Note: the PDK is modified. The flow below ran on ASAP7 with modified .lib files, in which the cells' delays, pin capacitances and power were randomly rescaled. The results are therefore not those of the original ASAP7. The other PDK files (.lef, .gds, wire RC) are unchanged.

### config.mk
export PLATFORM = asap7
export DESIGN_NAME = sift_fifo_read_scheduler
export DESIGN_NICKNAME = d
export VERILOG_FILES = /design/src/rtl/sift_fifo_read_scheduler.sv
export SDC_FILE = /design/constraint.sdc
export NUM_CORES = 1
export LEC_CHECK = 0
export BC_NLDM_LIB_FILES = /design/modified/asap7sc7p5t_AO_RVT_FF_nldm_211120.lib /design/modified/asap7sc7p5t_INVBUF_RVT_FF_nldm_220122.lib /design/modified/asap7sc7p5t_OA_RVT_FF_nldm_211120.lib /design/modified/asap7sc7p5t_SIMPLE_RVT_FF_nldm_211120.lib /design/modified/asap7sc7p5t_SEQ_RVT_FF_nldm_220123.lib
export BUFFER_PORTS_ARGS = -buffer_cell BUFx2_ASAP7_75t_R
export CAP_MARGIN = 20
export CORE_MARGIN = 0.5
export CORE_UTILIZATION = 50
export CORNER = BC
export CTS_BUF_LIST = BUFx8_ASAP7_75t_R
export CTS_CLUSTER_DIAMETER = 5
export DETAILED_ROUTE_END_ITERATION = 16
export PLACE_DENSITY = 0.78
export SKIP_LAST_GASP = 1
export SLEW_MARGIN = 20
export SYNTH_ARGS = -nofsm -noshare
export SYNTH_HDL_FRONTEND = slang
export SYNTH_SLANG_ARGS = --single-unit
export TNS_END_PERCENT = 20
### constraint.sdc
# times in ps, capacitances in fF
create_clock -name iclk -period 130 [get_ports iclk]
set_input_delay 13 -clock iclk [delete_from_list [all_inputs] [get_ports iclk]]
set_output_delay 13 -clock iclk [all_outputs]
set_load 3 [all_outputs]
### src/rtl/sift_fifo_read_scheduler.sv
// sift_fifo_read_scheduler
//   Round-robin burst scheduler that lets NREQ requesters share one detection
//   FIFO. A requester is granted once the FIFO holds at least a full burst.
//   The granted requester then receives BURST_LEN words. Reads pause while the
//   FIFO is empty. A one-cycle DRAIN state lets the last word arrive, and
//   odone is pulsed during it.
// Ports
//   iclk, ireset   : clock, asynchronous active-high reset
//   ireq           : per-requester level request
//   iempty, iusedw : FIFO empty flag and fill level
//   ofifo_rdreq    : FIFO read strobe (BURST only)
//   ogrant         : registered one-hot grant, held through BURST and DRAIN
//   odata_valid    : FIFO q valid for the granted requester (1-cycle read latency)
//   odone          : end-of-burst pulse to the granted requester
//   obusy          : scheduler not idle
module sift_fifo_read_scheduler #(
  parameter int NREQ      = 4,
  parameter int BURST_LEN = 16,
  parameter int USEDW_W   = 15
) (
  input  logic               iclk,
  input  logic               ireset,
  input  logic [NREQ-1:0]    ireq,
  input  logic               iempty,
  input  logic [USEDW_W-1:0] iusedw,
  output logic               ofifo_rdreq,
  output logic [NREQ-1:0]    ogrant,
  output logic [NREQ-1:0]    odata_valid,
  output logic [NREQ-1:0]    odone,
  output logic               obusy
);

  localparam int CW = $clog2(BURST_LEN + 1);
  localparam int PW = (NREQ > 1) ? $clog2(NREQ) : 1;

  typedef enum logic [1:0] {IDLE, BURST, DRAIN} state_t;

  state_t          state;
  logic [CW-1:0]   rd_cnt;
  logic [PW-1:0]   rr_ptr;
  logic [PW-1:0]   gidx;
  logic [PW-1:0]   win_idx;
  logic            win_vld;
  logic            start;
  logic            rdreq_q;

  // Round-robin search starting at rr_ptr. Walking the offsets from highest
  // to lowest lets the nearest asserted request overwrite the farther ones.
  always_comb begin
    win_vld = 1'b0;
    win_idx = '0;
    for (int i = NREQ - 1; i >= 0; i--) begin
      if (ireq[(int'(rr_ptr) + i) % NREQ]) begin
        win_vld = 1'b1;
        win_idx = PW'((int'(rr_ptr) + i) % NREQ);
      end
    end
  end

  assign start = (state == IDLE) && win_vld && (32'(iusedw) >= 32'(BURST_LEN));

  // Gating on rd_cnt keeps the read strobe from exceeding the burst length.
  assign ofifo_rdreq = (state == BURST) && !iempty && (rd_cnt < CW'(BURST_LEN));

  always_ff @(posedge iclk or posedge ireset) begin
    if (ireset) begin
      state   <= IDLE;
      rd_cnt  <= '0;
      rr_ptr  <= '0;
      gidx    <= '0;
      ogrant  <= '0;
      rdreq_q <= 1'b0;
    end else begin
      rdreq_q <= ofifo_rdreq;
      case (state)
        IDLE: begin
          if (start) begin
            state  <= BURST;
            rd_cnt <= '0;
            gidx   <= win_idx;
            ogrant <= NREQ'(1) << win_idx;
          end
        end
        BURST: begin
          if (ofifo_rdreq) begin
            rd_cnt <= rd_cnt + CW'(1);
            if (rd_cnt == CW'(BURST_LEN - 1)) state <= DRAIN;
          end
        end
        DRAIN: begin
          state  <= IDLE;
          ogrant <= '0;
          rr_ptr <= (int'(gidx) == NREQ - 1) ? '0 : gidx + PW'(1);
        end
        default: state <= IDLE;
      endcase
    end
  end

  assign odata_valid = {NREQ{rdreq_q}} & ogrant;
  assign odone       = (state == DRAIN) ? ogrant : '0;
  assign obusy       = (state != IDLE);

endmodule

### asap7_excerpts/config.mk
# Excerpt of asap7/config.mk
# The design's config.mk overrides what is set with ?=.
export DONT_USE_CELLS          = *x1p*_ASAP7* *xp*_ASAP7*
export DONT_USE_CELLS          += SDF* ICG*
export IO_PLACER_H             ?= M4
export IO_PLACER_V             ?= M5
export PLACE_DENSITY ?= 0.60
export MIN_ROUTING_LAYER       ?= M2
export MIN_CLK_ROUTING_LAYER   ?= M4
export MAX_ROUTING_LAYER       ?= M7
### asap7_excerpts/tech.lef
# Excerpt of asap7/lef/asap7_tech_1x_201209.lef
LAYER M1
  TYPE ROUTING ;
  DIRECTION VERTICAL ;
  PITCH 0.036 ;
  WIDTH 0.018 ;
END M1
LAYER M2
  TYPE ROUTING ;
  DIRECTION HORIZONTAL ;
  WIDTH 0.018 ;
  PITCH 0.045 0.036 ;
END M2
LAYER M3
  TYPE ROUTING ;
  DIRECTION VERTICAL ;
  PITCH 0.036 ;
  WIDTH 0.018 ;
END M3
LAYER M4
  TYPE ROUTING ;
  DIRECTION HORIZONTAL ;
  PITCH 0.048 ;
  WIDTH 0.024 ;
END M4
LAYER M5
  TYPE ROUTING ;
  DIRECTION VERTICAL ;
  PITCH 0.048 ;
  WIDTH 0.024 ;
END M5
LAYER M6
  TYPE ROUTING ;
  DIRECTION HORIZONTAL ;
  PITCH 0.064 ;
  WIDTH 0.032 ;
END M6
LAYER M7
  TYPE ROUTING ;
  DIRECTION VERTICAL ;
  PITCH 0.064 ;
  WIDTH 0.032 ;
  TYPE ROUTING ;
  DIRECTION VERTICAL ;
END M7
# Excerpt of asap7/lef/asap7sc7p5t_28_R_1x_220121a.lef
SITE asap7sc7p5t
  CLASS CORE ;
  SIZE 0.054 BY 0.270 ;
END asap7sc7p5t
### asap7_excerpts/setRC.tcl
# Excerpt of asap7/setRC.tcl
# Resistance in kohm and capacitance in fF, per um of wire. Final timing uses extracted values instead.
set_layer_rc -layer M2 -resistance 4.62311E-02 -capacitance 1.84542E-01
set_layer_rc -layer M3 -resistance 3.63251E-02 -capacitance 1.53955E-01
set_layer_rc -layer M4 -resistance 2.03083E-02 -capacitance 1.89434E-01
set_layer_rc -layer M5 -resistance 1.93005E-02 -capacitance 1.71593E-01
set_layer_rc -layer M6 -resistance 1.18619E-02 -capacitance 1.76146E-01
set_layer_rc -layer M7 -resistance 1.25311E-02 -capacitance 1.47030E-01
set_wire_rc -signal -resistance 3.23151E-02 -capacitance 1.73323E-01
set_wire_rc -clock -resistance 5.13971E-02 -capacitance 1.44549E-01
### asap7_excerpts/modified/cells.lib
/* modified .lib: these are not the original PDK's values */
/* An excerpt, not the whole library; the values are the modified ones that the flow read. It holds,
   for a selection of cell families, the type with the most total area after synthesis of run 1. It
   also covers part of the worst setup path after layout of run 1. Delay tables are given for some
   arcs of that path, cut to the rows and columns near its slews and loads. Further tables are
   examples, with their first few index points only. All files have the units and conditions of the
   first. Other cells, attributes and tables are omitted. */
/* /design/modified/asap7sc7p5t_AO_RVT_FF_nldm_211120.lib (modified) */
library (asap7sc7p5t_AO_RVT_FF_nldm_211120) {
  delay_model : table_lookup;
  capacitive_load_unit (1,ff);
  leakage_power_unit : "1pW";
  time_unit : "1ps";
  voltage_unit : "1V";
  nom_voltage : 0.77;
  lu_table_template (delay_template_7x7_x1) {
    variable_1 : input_net_transition;
    variable_2 : total_output_net_capacitance;
  }
  power_lut_template (power_template_7x7_x1) {
    variable_1 : input_transition_time;
    variable_2 : total_output_net_capacitance;
  }
  cell (AO31x2_ASAP7_75t_R) {
    area : 0.23328;
    leakage_power () {
      value : 195.592;
    }
    pin (Y) {
      direction : output;
      function : "(A1 * A2 * A3) + (B)";
      timing () {
        related_pin : "A1";
        timing_sense : positive_unate;
        timing_type : combinational;
        cell_rise (delay_template_7x7_x1) {
          index_1 ("5, 10, 20");
          index_2 ("1.44, 2.88");
          values ( \
            "9.2187, 10.7504", \
            "10.0568, 11.5888", \
            "11.5457, 13.079" \
          );
        }
      }
      internal_power () {
        related_pin : "B";
        when : "(!A1 * !A2 * !A3)";
        rise_power (power_template_7x7_x1) {
          index_1 ("5, 10");
          index_2 ("1.44, 2.88");
          values ( \
            "0.159899, 0.169653", \
            "0.149169, 0.157348" \
          );
        }
      }
    }
    pin (A1) {
      direction : input;
      capacitance : 1.07585;
    }
    pin (A2) {
      direction : input;
      capacitance : 1.00717;
    }
    pin (A3) {
      direction : input;
      capacitance : 0.998412;
    }
    pin (B) {
      direction : input;
      capacitance : 0.866495;
    }
  }
}
/* /design/modified/asap7sc7p5t_INVBUF_RVT_FF_nldm_220122.lib (modified) */
library (asap7sc7p5t_INVBUF_RVT_FF_nldm_211120) {
  lu_table_template (delay_template_7x7_x1) {
    variable_1 : input_net_transition;
    variable_2 : total_output_net_capacitance;
  }
  cell (BUFx2_ASAP7_75t_R) {
    area : 0.0729;
    leakage_power () {
      value : 133.077;
    }
    pin (Y) {
      direction : output;
      function : "A";
      timing () {
        related_pin : "A";
        timing_sense : positive_unate;
        timing_type : combinational;
        cell_rise (delay_template_7x7_x1) {
          index_1 ("5, 10, 20");
          index_2 ("1.44, 2.88, 5.76");
          values ( \
            "9.23976, 10.905, 13.8578", \
            "10.35, 12.011, 14.9656", \
            "12.3175, 13.9681, 16.9152" \
          );
        }
      }
    }
    pin (A) {
      direction : input;
      capacitance : 0.617435;
    }
  }
  cell (INVx1_ASAP7_75t_R) {
    area : 0.04374;
    leakage_power () {
      value : 81.5405;
    }
    pin (Y) {
      direction : output;
      function : "!A";
      timing () {
        related_pin : "A";
        timing_sense : negative_unate;
        timing_type : combinational;
        cell_rise (delay_template_7x7_x1) {
          index_1 ("20, 40, 80");
          index_2 ("1.44, 2.88");
          values ( \
            "5.89285, 8.19789", \
            "7.84696, 10.9348", \
            "10.603, 14.7191" \
          );
        }
      }
    }
    pin (A) {
      direction : input;
      capacitance : 0.540136;
    }
  }
}
/* /design/modified/asap7sc7p5t_OA_RVT_FF_nldm_211120.lib (modified) */
library (asap7sc7p5t_OA_RVT_FF_nldm_211120) {
  lu_table_template (delay_template_7x7_x1) {
    variable_1 : input_net_transition;
    variable_2 : total_output_net_capacitance;
  }
  cell (OA211x2_ASAP7_75t_R) {
    area : 0.11664;
    leakage_power () {
      value : 132.943;
    }
    pin (Y) {
      direction : output;
      function : "(A1 * B * C) + (A2 * B * C)";
      timing () {
        related_pin : "A1";
        timing_sense : positive_unate;
        timing_type : combinational;
        cell_rise (delay_template_7x7_x1) {
          index_1 ("5, 10");
          index_2 ("1.44, 2.88, 5.76");
          values ( \
            "10.0667, 11.5666, 14.044", \
            "10.8049, 12.2551, 14.7443" \
          );
        }
      }
    }
    pin (A1) {
      direction : input;
      capacitance : 0.579048;
    }
    pin (A2) {
      direction : input;
      capacitance : 0.610348;
    }
    pin (B) {
      direction : input;
      capacitance : 0.467608;
    }
    pin (C) {
      direction : input;
      capacitance : 0.478569;
    }
  }
}
/* /design/modified/asap7sc7p5t_SIMPLE_RVT_FF_nldm_211120.lib (modified) */
library (asap7sc7p5t_SIMPLE_RVT_FF_nldm_250407) {
  lu_table_template (delay_template_7x7) {
    variable_1 : input_net_transition;
    variable_2 : total_output_net_capacitance;
  }
  power_lut_template (power_template_7x7) {
    variable_1 : input_transition_time;
    variable_2 : total_output_net_capacitance;
  }
  cell (AND3x1_ASAP7_75t_R) {
    area : 0.08748;
    cell_leakage_power : 114.134;
    leakage_power () {
      value : 114.134;
    }
    pin (Y) {
      direction : output;
      function : "(A * B * C)";
      timing () {
        related_pin : "A";
        timing_sense : positive_unate;
        timing_type : combinational;
        cell_rise (delay_template_7x7) {
          index_1 ("5, 10, 20");
          index_2 ("0.72, 1.44");
          values ( \
            "8.17754, 9.5066", \
            "8.82948, 10.1511", \
            "10.1218, 11.4504" \
          );
        }
      }
      internal_power () {
        related_pin : "C";
        rise_power (power_template_7x7) {
          index_1 ("5, 10");
          index_2 ("0.72, 1.44, 2.88");
          values ( \
            "0.249866, 0.256652, 0.26484", \
            "0.242498, 0.249211, 0.257425" \
          );
        }
      }
    }
    pin (A) {
      direction : input;
      capacitance : 0.56839;
    }
    pin (B) {
      direction : input;
      capacitance : 0.532829;
    }
    pin (C) {
      direction : input;
      capacitance : 0.561513;
    }
  }
  cell (NAND2x1_ASAP7_75t_R) {
    area : 0.08748;
    cell_leakage_power : 102.232;
    leakage_power () {
      value : 102.232;
    }
    pin (Y) {
      direction : output;
      function : "(!A) + (!B)";
      timing () {
        related_pin : "A";
        timing_sense : negative_unate;
        timing_type : combinational;
        cell_rise (delay_template_7x7) {
          index_1 ("5, 10");
          index_2 ("0.72, 1.44, 2.88");
          values ( \
            "5.19581, 6.53732, 9.14503", \
            "6.29397, 7.64349, 10.269" \
          );
        }
      }
    }
    pin (A) {
      direction : input;
      capacitance : 0.873974;
    }
    pin (B) {
      direction : input;
      capacitance : 0.875246;
    }
  }
  cell (NOR2x1_ASAP7_75t_R) {
    area : 0.08748;
    cell_leakage_power : 82.1125;
    leakage_power () {
      value : 82.1125;
    }
    pin (Y) {
      direction : output;
      function : "(!A * !B)";
      timing () {
        related_pin : "A";
        timing_sense : negative_unate;
        timing_type : combinational;
        cell_rise (delay_template_7x7) {
          index_1 ("5, 10");
          index_2 ("0.72, 1.44, 2.88");
          values ( \
            "4.05001, 5.1776, 7.38302", \
            "4.77748, 5.94106, 8.15752" \
          );
        }
      }
    }
    pin (A) {
      direction : input;
      capacitance : 1.03497;
    }
    pin (B) {
      direction : input;
      capacitance : 1.04898;
    }
  }
  cell (OR4x1_ASAP7_75t_R) {
    area : 0.10206;
    cell_leakage_power : 79.8994;
    leakage_power () {
      value : 79.8994;
    }
    pin (Y) {
      direction : output;
      function : "(A) + (B) + (C) + (D)";
      timing () {
        related_pin : "C";
        timing_sense : positive_unate;
        timing_type : combinational;
        cell_fall (delay_template_7x7) {
          index_1 ("10, 20, 40, 80");
          index_2 ("2.88, 5.76, 11.52");
          values ( \
            "29.8, 36.8508, 49.4189", \
            "31.3697, 38.423, 50.9906", \
            "34.1666, 41.2948, 53.8916", \
            "38.5073, 45.7825, 58.6218" \
          );
        }
      }
    }
    pin (A) {
      direction : input;
      capacitance : 0.479559;
    }
    pin (B) {
      direction : input;
      capacitance : 0.447961;
    }
    pin (C) {
      direction : input;
      capacitance : 0.447004;
    }
    pin (D) {
      direction : input;
      capacitance : 0.460223;
    }
  }
  cell (TIEHIx1_ASAP7_75t_R) {
    area : 0.04374;
    cell_leakage_power : 1.45294;
    leakage_power () {
      value : 1.45294;
    }
    pin (H) {
      direction : output;
      function : "1";
    }
  }
  cell (XOR2x2_ASAP7_75t_R) {
    area : 0.16038;
    cell_leakage_power : 280.742;
    leakage_power () {
      value : 280.742;
    }
    pin (Y) {
      direction : output;
      function : "(A * !B) + (!A * B)";
      timing () {
        related_pin : "A";
        timing_sense : non_unate;
        timing_type : combinational;
        cell_rise (delay_template_7x7) {
          index_1 ("5, 10, 20");
          index_2 ("1.44, 2.88");
          values ( \
            "13.8478, 15.3976", \
            "14.7275, 16.2798", \
            "16.2573, 17.8109" \
          );
        }
      }
    }
    pin (A) {
      direction : input;
      capacitance : 1.06553;
    }
    pin (B) {
      direction : input;
      capacitance : 1.15746;
    }
  }
}
/* /design/modified/asap7sc7p5t_SEQ_RVT_FF_nldm_220123.lib (modified) */
library (asap7sc7p5t_SEQ_RVT_FF_nldm_220123) {
  lu_table_template (delay_template_7x7) {
    variable_1 : input_net_transition;
    variable_2 : total_output_net_capacitance;
  }
  power_lut_template (passive_power_template_7x1) {
    variable_1 : input_transition_time;
  }
  cell (DFFASRHQNx1_ASAP7_75t_R) {
    area : 0.37908;
    leakage_power () {
      value : 270.753;
    }
    pin (QN) {
      direction : output;
      function : "IQN";
      timing () {
        related_pin : "CLK";
        timing_sense : non_unate;
        timing_type : rising_edge;
        cell_fall (delay_template_7x7) {
          index_1 ("5, 10, 20");
          index_2 ("2.88, 5.76");
          values ( \
            "27.5864, 33.27", \
            "28.4938, 34.1757", \
            "30.1485, 35.8307" \
          );
        }
      }
    }
    pin (CLK) {
      direction : input;
      capacitance : 0.553467;
      internal_power () {
        when : "(!D * !RESETN * !SETN * !QN)";
        rise_power (passive_power_template_7x1) {
          index_1 ("5, 10, 20");
          values ( \
            "0.324465, 0.31977, 0.315223" \
          );
        }
      }
    }
    pin (D) {
      direction : input;
      capacitance : 0.685772;
    }
    pin (RESETN) {
      direction : input;
      capacitance : 0.8832;
    }
    pin (SETN) {
      direction : input;
      capacitance : 1.28091;
    }
    ff (IQN,IQNN) {
      clear : "!SETN";
      clocked_on : "CLK";
      next_state : "!D";
      preset : "!RESETN";
    }
  }
}
The following results are with the modified .lib, not the original.
---- The excerpt's cells in the synthesized netlist of run 1 ----
instances and area
  library cell      number  area of all instances (sq um)
  DFFASRHQNx1       16      6.065
  AO31x2            4       0.933
  AND3x1            9       0.787
  INVx1             18      0.787
  NOR2x1            9       0.787
  OA211x2           6       0.700
  NAND2x1           6       0.525
  OR4x1             5       0.510
  XOR2x2            1       0.160
  BUFx2             2       0.146
  TIEHIx1           1       0.044
  other types (16)  34      4.112
  all cells         111     15.557

---- Cell delays on the worst setup path of the routed design of run 1 ----
Loads are pin plus wire capacitance. Wire resistance can move a delay away from a plain table lookup.
start of the path
  kind .................................... flip-flop to output port
  launch clock arrival .................... 23.5 ps
arc by arc
  library cell  pins     edge in and out  wire delay to the input (ps)  input transition (ps)  output load (fF)  cell delay (ps)  arrival at the output (ps)
  DFFASRHQNx1   CLK->QN  rise->fall       0.0                           7.8                    5.50              33.0             56.5
  OR4x1         C->Y     fall->fall       0.7                           24.3                   3.12              32.4             89.6
  INVx1         A->Y     fall->rise       0.4                           20.2                   2.37              7.3              97.4
  BUFx2         A->Y     rise->rise       0.2                           9.8                    3.06              12.0             109.6
at the end point
  arrival ................................. 109.9 ps
  data required time ...................... 117.0 ps
  setup slack ............................. 7.1 ps

The following results are with the modified .lib, not the original.
==> results of run 1 <==
path summary, 6_finish.rpt:
| path | end | start | slack (ps) |
|---|---|---|---|
| max | ofifo_rdreq | state[0] | 7 |
| min | rd_cnt[2] | ireset | 4 |
| max reg2reg | state[0] | state[0] | 30 |
| min reg2reg | gidx[1] | gidx[1] | 28 |
| max in group asynchronous | rr_ptr[1] | ireset | 116 |
| min in group iclk | gidx[1] | ireq[1] | 9 |
state kept, by name, indices dropped and copies added (netlist names):
register,count
rd_cnt,5
rr_ptr,2
rdreq_q,1
gidx,2
state,2
ogrant,4
stage by stage:
step           hold WS, ps  util, %
3_5_place_dp          28.3     66.1
3_3_place_gp          28.0     66.1
5_1_grt               4.93     69.0
6_report              3.86     69.0
4_1_cts               4.89     68.1
2_1_floorplan         18.1        -
kinds of logic (layout without fill, tap and decap cells):
logic type	Yosys count	in the layout	synth area share, %
other	1	16	0.281
AND/OR/NAND/NOR	39	39	24.8
flip-flops	16	16	39.0
AO/OA/AOI/OAI	34	34	28.9
XOR/XNOR	1	1	1.03
buffers and inverters	20	58	6.00
critical path: cells and delay by family (launching register included):
family                 cells  cell delay (ps)
buffers and inverters      2               19
AND/OR/NAND/NOR            1               32
flip-flops                 1               33
cell type report:
class	count	area (µm²)	area share [%]
flip-flops and latches	16	6.07	29.6
multi-input cells	74	8.51	41.5
clock inverters	1	0.0583	0.284
inverters	18	0.787	3.84
well taps	40	1.17	5.69
clock buffers	3	0.525	2.56
repair buffers	36	2.70	13.1
tie cells	16	0.700	3.41
per-layer routing:
metal | vias to the layer above | GRT usage, % | routed length (µm)
M1 | 484 | - | -
M3 | 84 | 17.6 | 145
M5 | 0 | 2.24 | 6
M4 | 13 | 2.88 | 36
M2 | 660 | 18.3 | 97
M6 | 0 | 0 | 0
M7 | - | 0 | 0
power groups by stage:
stage / Sequential (mW) / Combinational, mW / Clock [mW]
finish: 0.383 / 0.632 / 0.174
global placement: 0.389 / 0.598 / 0
detailed placement: 0.391 / 0.607 / 0
global route: 0.389 / 0.656 / 0.180
floorplan: 0.377 / 0.511 / 0
CTS: 0.388 / 0.609 / 0.175
layout by cell type (no fill, tap or decap), drive strengths merged:
cell type  netlist  routed
NAND3            1       1
OR4              5       5
AO221            3       3
AO31             4       4
TIEHI            1      16
XOR2             1       1
NOR3             1       1
OA211            6       6
AO21             7       7
AND3             9       9
OA22             2       2
INV             18      19
OA221            1       1
OA21             6       6
OAI21            2       2
DFFASRHQN       16      16
AND2             1       1
AOI21            2       2
AOI221           1       1
BUF              2      39
OR3              3       3
NOR2            10      10
OR2              2       2
NAND2            6       6
OR5              1       1
==> results by group, run 1 <==
Place
  • Final GP Congestion: 0.523
  • Dpl hpwl: 230 µm
  • Dpl ws: 23.0 ps
  • IO buf count: 31
  • Placed Cells: ~200
  • Dpl cell area: 19.7 µm²

Route
  • Detailed Route Iter0 Violations: 11
  • Residual DRC count: 0
  • Vias/cell: 6.08
  • Vias: roughly 1200
  • Routed wire per std cell: about 1.4 µm
  • First drt pass iteration count: 2
  • Final ANT Viol Nets: 0
  • DRT Wirelength: roughly 290 µm

Final layout
  • ANT cells: 0
  • Layout Cells excl Fill: between 200 and 250
  • Final Instance Area: roughly 21 µm²
  • Fillers: 157
  • Final nets: ~190
  • Fraction of layout cells with a size suffix above 1: 40.2%
  • Area growth syn-to-layout: 31.9%

Critical path
  • Critical-path cell list: OR4x1 -> INVx1 -> BUFx2
  • Capturing element type of the critical path: primary output
  • Worst EP required: approximately 120 ps
  • Reg2reg path depth: 4
  • Max stage delay on crit path: between 30 and 40 ps
  • CP max-delay cell: DFFASRHQNx1
  • Critical path arrival: 110 ps
  • Startpoint types: flip-flop
  • Crit Path Class: flip-flop to primary output
  • Crit-path max FO: 8

Power and ir drop
  • Peak supply drop: approximately 25 mV
  • Power Density: between 50000 and 60000 mW/mm²
  • Static leakage: roughly 15 nW
  • Switching pwr: 0.472 mW
  • Sw Ratio: between 30% and 40%
  • Pint: a little over 0.7 mW
  • Sequential power share: 32.2%
  • Power after layout: 1.19 mW
  • Clock share of power: around 15%
  • Gate power share: approximately 53%

Clock tree
  • Cts bufs inserted: 3
  • Hold buffers post-CTS: 0
  • H-tree depth: 1
  • CTS tree: built
  • Buffer depth of the longest clock path: 2
  • Worst-Skew Late Latency: 24 ps
  • Root Buffer: BUFx8
  • Post-CTS Setup Repair Bufs: 0
  • Num Clock Sinks: 16
  • Post-CTS sizing: 0
  • Clock-pin slew on the worst setup and hold paths: a little under 8 ps

STA
  • Endpoints failing setup: 0
  • Max_slew headroom: ~82%
  • Post-route worst setup slack: roughly 7.1 ps
  • Worst Clk Skew: 0.687 ps
  • Period utilization: 94.5%
  • Final hold vios: 0
  • RSZ-0062 raised after global routing: false
  • Slew Limit Fails: 0
  • Final Critical Period: between 100 and 150 ps
  • Slew @ Worst Pin: approximately 56 ps
  • Setup tns final: 0 ps
  • Max Clock Freq: about 8.1 GHz

Die
  • Initial Util: a little over half
  • Die extent in x: around 6.6 µm
  • Core area: between 20 and 30 µm²
  • Rows: 20
  • Chip height: 6.58 µm
  • Die area: approximately 43 µm²
  • Ports placed on the boundary: 36

Synth
  • Cell taking the most area after synthesis: DFFASRHQNx1
  • Synth Cell Area: around 16 µm²
  • Distinct cells, synth: 27
  • Area share of the largest cell type after synthesis: 39.0%
  • Ys Warns: 1
  • Mean Syn Cell Area: 0.140 µm²
  • Ys async rst share: 100%
  • Area contributors post-synth: DFFASRHQNx1 39%, AO31x2 6.0%, AND3x1 5.1%
  • Synth cell count leaders: 18 x INVx1, 16 x DFFASRHQNx1, 9 x AND3x1, 9 x NOR2x1, 7 x AO21x1
  • Seq/Total Area, Yosys: between 30% and 40%
  • Syn Inst Count: 111
  • FF+latch count, synth: 16
  • Most frequent cell after synthesis: INVx1
  • Commonest register cell after synthesis: DFFASRHQNx1

Global routing
  • Gr usage total: under 10%
  • Vias in the first global route: around 1100
  • GR Overflow Total: 0
  • Largest net degree at the start of global routing: 17
  • First-pass GRT wire length: between 400 and 500 µm

Status
  • Outcome: finished, final reports clean

Min path
  • Hold WC Path Type: primary input to async pin

Job
  • Max-Cap Viols: 0
Power figures use the tool's default switching activity.
==> run 2, diff against run 1 <==
Settings changed: PLACE_DENSITY 0.78 to 0.79.
Clock period 130 ps to 120 ps, I/O delays scaled along.
The following results are with the modified .lib, not the original.
==> run 2 against run 1 <==
Against the previous run:
- die area unchanged
- sequential power up 7.3%
- highest routed layer unchanged
- combinational power up 9.7%
- final cell count down 0.98%
- critical path depth up 1
- clock skew up 0.29 ps
- largest cell class unchanged
==> results by group, run 2 (synthesized netlist as in run 1, its figures left out) <==
Status
  • Outcome: finished, final reports clean

Critical path
  • CP max-delay cell: OR4x1
  • Worst EP required: 108 ps (-9 ps)
  • Capturing element type of the critical path: primary output
  • Startpoint types: flip-flop
  • Crit Path Class: flip-flop to primary output
  • Most used cell, CP: INVx1
  • Critical path arrival: 106 ps (-4 ps)
  • Max stage delay on crit path: 28 ps (-5 ps)
  • Crit-path max FO: 7 (-1)
  • Critical-path cell list: INVx1 -> OR4x1 -> INVx1 -> BUFx2

Place
  • Dpl hpwl: 245 µm (+6.4%)
  • Final GP Congestion: 0.516 (-1.3%)
  • Dpl cell area: 19.7 µm² (unchanged)
  • IO buf count: 31 (unchanged)

Die
  • Initial Util: 52.3% (unchanged)
  • Ports placed on the boundary: 36 (unchanged)
  • Rows: 20 (unchanged)
  • Die area: 43.3 µm² (unchanged)
  • Die extent in x: 6.58 µm (unchanged)
  • Chip height: 6.58 µm (unchanged)
  • Core area: 29.7 µm² (unchanged)

Global routing
  • GR Overflow Total: 0 (unchanged)
  • Most Used Layer, Global Route: M3
  • Grt M2 use: 18.3% (-0.052 points)
  • Vias in the first global route: 1198 (+9.0%)
  • Largest net degree at the start of global routing: 17 (unchanged)
  • First-pass GRT wire length: 495 µm (+9.0%)
  • Gr usage total: 9.10% (+0.71 points)
  • Grt M3 use: 20.6% (+3.0 points)
  • M4 usage: 2.48% (-0.40 points)

Final layout
  • Commonest non-fill, non-tap cell in the layout: BUFx2
  • Biggest regs: rd_cnt (5), ogrant (4)
  • ANT cells: 0 (unchanged)
  • Area growth syn-to-layout: 30.9%
  • Leading cell types in the layout, fill and taps excluded: 31 x BUFx2, 18 x INVx1, 16 x DFFASRHQNx1, 16 x TIEHIx1
  • Most flop-heavy register: rd_cnt
  • Final nets: 186 (-0.53%)
  • Number of flip-flops in the largest register: 5 (unchanged)
  • Fillers: 157 (unchanged)
  • Final Instance Area: 20.4 µm² (-0.71%)
  • Fraction of layout cells with a size suffix above 1: 39.5% (-0.74 points)

Min path
  • Hold WC Path Type: primary input to async pin

Power and ir drop
  • Static leakage: 14.5 nW (-1.6%)
  • Peak supply drop: 29.4 mV (+17%)
  • Power Density: 63100 mW/mm² (+8.8%)
  • Power after layout: 1.28 mW (+8.0%)

Route
  • Vias/cell: 6.27 (+3.0%)
  • Routed wire per std cell: 1.48 µm (+5.2%)
  • WL M2: 94 µm (-3.1%)
  • DRT Wirelength: 298 µm (+4.2%)
  • Detailed Route Iter0 Violations: 26 (+15)
  • M4 routed WL: 35 µm (-2.8%)
  • First drt pass iteration count: 4 (+2)
  • Final ANT Viol Nets: 0 (unchanged)
  • Residual DRC count: 0 (unchanged)
  • DR WL M3: 162 µm (+12%)
  • Vias: 1266 (+2.0%)

Clock tree
  • H-tree depth: 1 (unchanged)
  • Hold buffers post-CTS: 0 (unchanged)
  • Root Buffer: BUFx8
  • Worst-Skew Late Latency: 24 ps (about the same)
  • CTS tree: built
  • Num Clock Sinks: 16 (unchanged)
  • Buffer depth of the longest clock path: 2 (unchanged)
  • Clock-pin slew on the worst setup and hold paths: 8 ps (about the same)
  • Cts bufs inserted: 3 (unchanged)
  • Post-CTS sizing: 0 (unchanged)

STA
  • Worst Clk Skew: 0.976 ps (+0.289 ps)
  • Slew @ Worst Pin: 56.9 ps (+0.545 ps)
  • Final hold vios: 0 (unchanged)
  • Final Critical Period: about 120 ps
  • Max_slew headroom: 82.2% (-0.17 points)
  • Slew Limit Fails: 0 (unchanged)
  • Setup tns final: 0 ps (unchanged)
  • Hold_ws: 3.98 ps (+0.124 ps)
  • Endpoints failing setup: 0 (unchanged)
  • Max Clock Freq: 8.50 GHz
  • Period utilization: 98.0%

Job
  • Max-Cap Viols: 0 (unchanged)
run 2: cell count changes in the layout (fill, tap and decap cells not counted):
cell | before | now
BUFx3 | 5 | 4
INVx2 | 1 | 0
run 2: area by class of cell:
type | instances | area [µm²] | share of cell area (%)
inverters | 18 | 0.787 | 3.87
well taps | 40 | 1.17 | 5.73
clock buffers | 3 | 0.525 | 2.58
multi-input cells | 74 | 8.51 | 41.8
repair buffers | 35 | 2.61 | 12.8
flip-flops and latches | 16 | 6.07 | 29.8
tie cells | 16 | 0.700 | 3.44
run 2: final timing paths:
path                           from           to  slack, ps  depth (start not counted)
hold reg to reg             gidx[1]      gidx[1]         28                          2
max in group asynchronous    ireset    rr_ptr[0]        107                          2
setup reg to reg           state[1]    rd_cnt[4]         25                          5
min in group iclk            iempty    rd_cnt[1]          9                          4
setup / recovery           state[1]  ofifo_rdreq          2                          4
hold / removal               ireset    ogrant[3]          4                          2
run 2: layer usage:
layer,part of all wire [%],vias up
M1,-,480
M2,32,676
M3,54,97
M4,12,13
M5,2.0,0
M6,0,0
M7,0,-
run 2: critical path, delay by kind of cell (launching register included):
kind,cells,cell delay (ps)
and+or+nand+nor,1,28
DFF,1,24
buffers and inverters,3,28
run 2: report_power, final:
group          internal (mW)  total (mW)  leakage (nW)  switching [mW]
registers              0.318       0.411          2.60          0.0928
clock network          0.113       0.181         0.699          0.0685
logic                  0.341       0.693          11.2           0.352
run 2: metrics by stage:
step | instances | util (%) | worst slack, ps
5_1_grt | 202 | 68.5 | -0.0622
3_3_place_gp | 197 | 66.1 | 14.8
4_1_cts | 201 | 68.2 | 1.50
2_1_floorplan | 126 | - | 12.2
6_report | 202 | 68.5 | 2.38
3_5_place_dp | 197 | 66.1 | 14.4
run 2: what timing repair did:
item | CTS | global route
endpoints found under the hold margin | 0 | 0
endpoints found under the setup margin | 1 | 1
pin swaps | 0 | 1
setup buffers | 1 | 1
==> run 3, diff against run 2 <==
Settings changed: CORE_MARGIN 0.5 to default.
The following results are with the modified .lib, not the original.
==> run 3 against run 2 <==
Against the previous run:
- worst setup slack improved by 1.2 ps
- final cell count decreased by 0.50%
- first-iteration DRC count increased by 12%
- clock power about the same
- register-to-register slack about the same
- sequential power about the same
- largest power group unchanged
==> results by group, run 3 (synthesized netlist as in run 1, its figures left out) <==
STA
  • Period utilization: 97.0% (-1.0 points)
  • Hold_ws: 3.30 ps (-0.688 ps)
  • Max_slew headroom: 82.7% (+0.54 points)
  • Setup tns final: 0 ps (unchanged)
  • Slew @ Worst Pin: 55.2 ps (-1.72 ps)
  • Max Clock Freq: 8.59 GHz (+1.1%)
  • Final hold vios: 0 (unchanged)
  • RSZ-0062 raised after global routing: false
  • Final Critical Period: 116 ps (-1.23 ps)
  • Endpoints failing setup: 0 (unchanged)
  • Worst Clk Skew: 0.808 ps (-0.168 ps)
  • Slew Limit Fails: 0 (unchanged)

Global routing
  • Gr usage total: 6.34% (-2.8 points)
  • Largest net degree at the start of global routing: 17 (unchanged)
  • First-pass GRT wire length: 479 µm (-3.2%)
  • GR Overflow Total: 0 (unchanged)
  • Vias in the first global route: 1154 (-3.7%)

Die
  • Chip height: 7.58 µm (+15%)
  • Die extent in x: 7.58 µm (+15%)
  • Core area: 29.7 µm² (unchanged)
  • Ports placed on the boundary: 36 (unchanged)
  • Initial Util: 52.3% (unchanged)
  • Rows: 20 (unchanged)
  • Die area: 57.4 µm² (+33%)

Route
  • Residual DRC count: 0 (unchanged)
  • Vias: 1220 (-3.6%)
  • Detailed Route Iter0 Violations: 29 (+12%)
  • DRT Wirelength: 297 µm (-0.34%)
  • Final ANT Viol Nets: 0 (unchanged)
  • Vias/cell: 6.07 (-3.2%)
  • First drt pass iteration count: 2 (-2)
  • Routed wire per std cell: 1.48 µm (+0.16%)

Final layout
  • Final core area utilization: 68.2% (-0.29 points)
  • ANT cells: 0 (unchanged)
  • Commonest non-fill, non-tap cell in the layout: BUFx2
  • Final nets: 185 (-0.54%)
  • Layout Cells excl Fill: 201 (-0.50%)
  • Biggest regs: rd_cnt (5), ogrant (4)
  • Leading cell types in the layout, fill and taps excluded: 31 x BUFx2, 18 x INVx1, 16 x DFFASRHQNx1, 16 x TIEHIx1
  • Most flop-heavy register: rd_cnt
  • Area growth syn-to-layout: 30.4%
  • Fillers: 160 (+1.9%)
  • Number of flip-flops in the largest register: 5 (unchanged)
  • Fraction of layout cells with a size suffix above 1: 39.1% (-0.38 points)

Clock tree
  • Post-CTS sizing: 0 (unchanged)
  • Worst-Skew Late Latency: 24 ps (about the same)
  • CTS tree: built
  • H-tree depth: 1 (unchanged)
  • Root Buffer: BUFx8
  • Clock-pin slew on the worst setup and hold paths: 8 ps (about the same)
  • Hold buffers post-CTS: 0 (unchanged)
  • Num Clock Sinks: 16 (unchanged)
  • Cts bufs inserted: 3 (unchanged)
  • Buffer depth of the longest clock path: 2 (unchanged)

Place
  • Placed Cells: 197 (unchanged)
  • IO buf count: 31 (unchanged)
  • Dpl hpwl: 242 µm (-1.2%)
  • Final GP Congestion: 0.533 (+3.3%)

Min path
  • Hold WC Path Type: primary input to async pin

Critical path
  • Crit-path max FO: 7 (unchanged)
  • Worst EP required: 108 ps (about the same)
  • Crit Path Class: flip-flop to primary output
  • Capturing element type of the critical path: primary output
  • Startpoint types: flip-flop
  • Critical path arrival: 104 ps (about the same)

Power and ir drop
  • Power Density: 62600 mW/mm² (-0.78%)
  • Power after layout: 1.27 mW (-1.2%)
  • Peak supply drop: 26.3 mV (-11%)
  • Static leakage: 14.3 nW (-0.92%)

Job
  • Max-Cap Viols: 0 (unchanged)

Status
  • Outcome: finished, final reports clean
-- run 3: cell count changes in the layout (fill, tap and decap cells not counted), sizes merged --
cell  change
BUF       -1
-- run 3: layout make-up --
class,instances,area (µm²),share of cell area [%]
clock buffer,3,0.525,2.59
tap,40,1.17,5.75
inverter,18,0.787,3.88
multi-input combinational,74,8.51,42.0
tie,16,0.700,3.45
timing repair buffer,34,2.52,12.4
sequential,16,6.07,29.9
-- run 3: timing repair --
item	CTS	global route
setup buffers	1	0
gates cloned	0	0
pin swaps	0	1
endpoints found under the setup margin	1	1
-- run 3: critical path: stages (launching register included) --
cell and delay (ps):
DFFASRHQNx1 24, INVx1 8, OR4x1 28, INVx1 7, BUFx2 12
-- run 3: report_power, final --
group	total, mW	leakage (nW)	switching (mW)	internal [mW]
sequential	0.410	2.60	0.0919	0.318
combinational	0.677	11.0	0.343	0.334
clock	0.182	0.699	0.0694	0.113
-- run 3: final timing paths --
path,startpoint,endpoint,slack (ps),cells after the start
max in group asynchronous,ireset,gidx[0],108,2
worst max-delay path,state[1],ofifo_rdreq,4,4
worst min register to register,gidx[1],gidx[1],28,2
worst min-delay path,ireset,rd_cnt[2],3,2
worst max register to register,state[0],rd_cnt[3],25,4
min in group iclk,iempty,rd_cnt[1],8,4
-- run 3: metrics by stage --
| step | cell area [µm²] | setup WS [ps] |
|---|---|---|
| after floorplan | 16.2 | 12.2 |
| after global placement | 19.7 | 14.7 |
| after detailed placement | 19.7 | 13.7 |
| after CTS | 20.3 | 2.38 |
| after global routing | 20.3 | 1.28 |
| final | 20.3 | 3.61 |
-- run 3: per-layer routing --
layer / GRT usage, % / wire, µm / vias up
M2: 14.0 / 111 / 645
M4: 2.85 / 36 / 14
M3: 12.2 / 142 / 83
M5: 2.11 / 7 / 0
M1: - / - / 478
M7: 0 / 0 / -
M6: 0 / 0 / 0
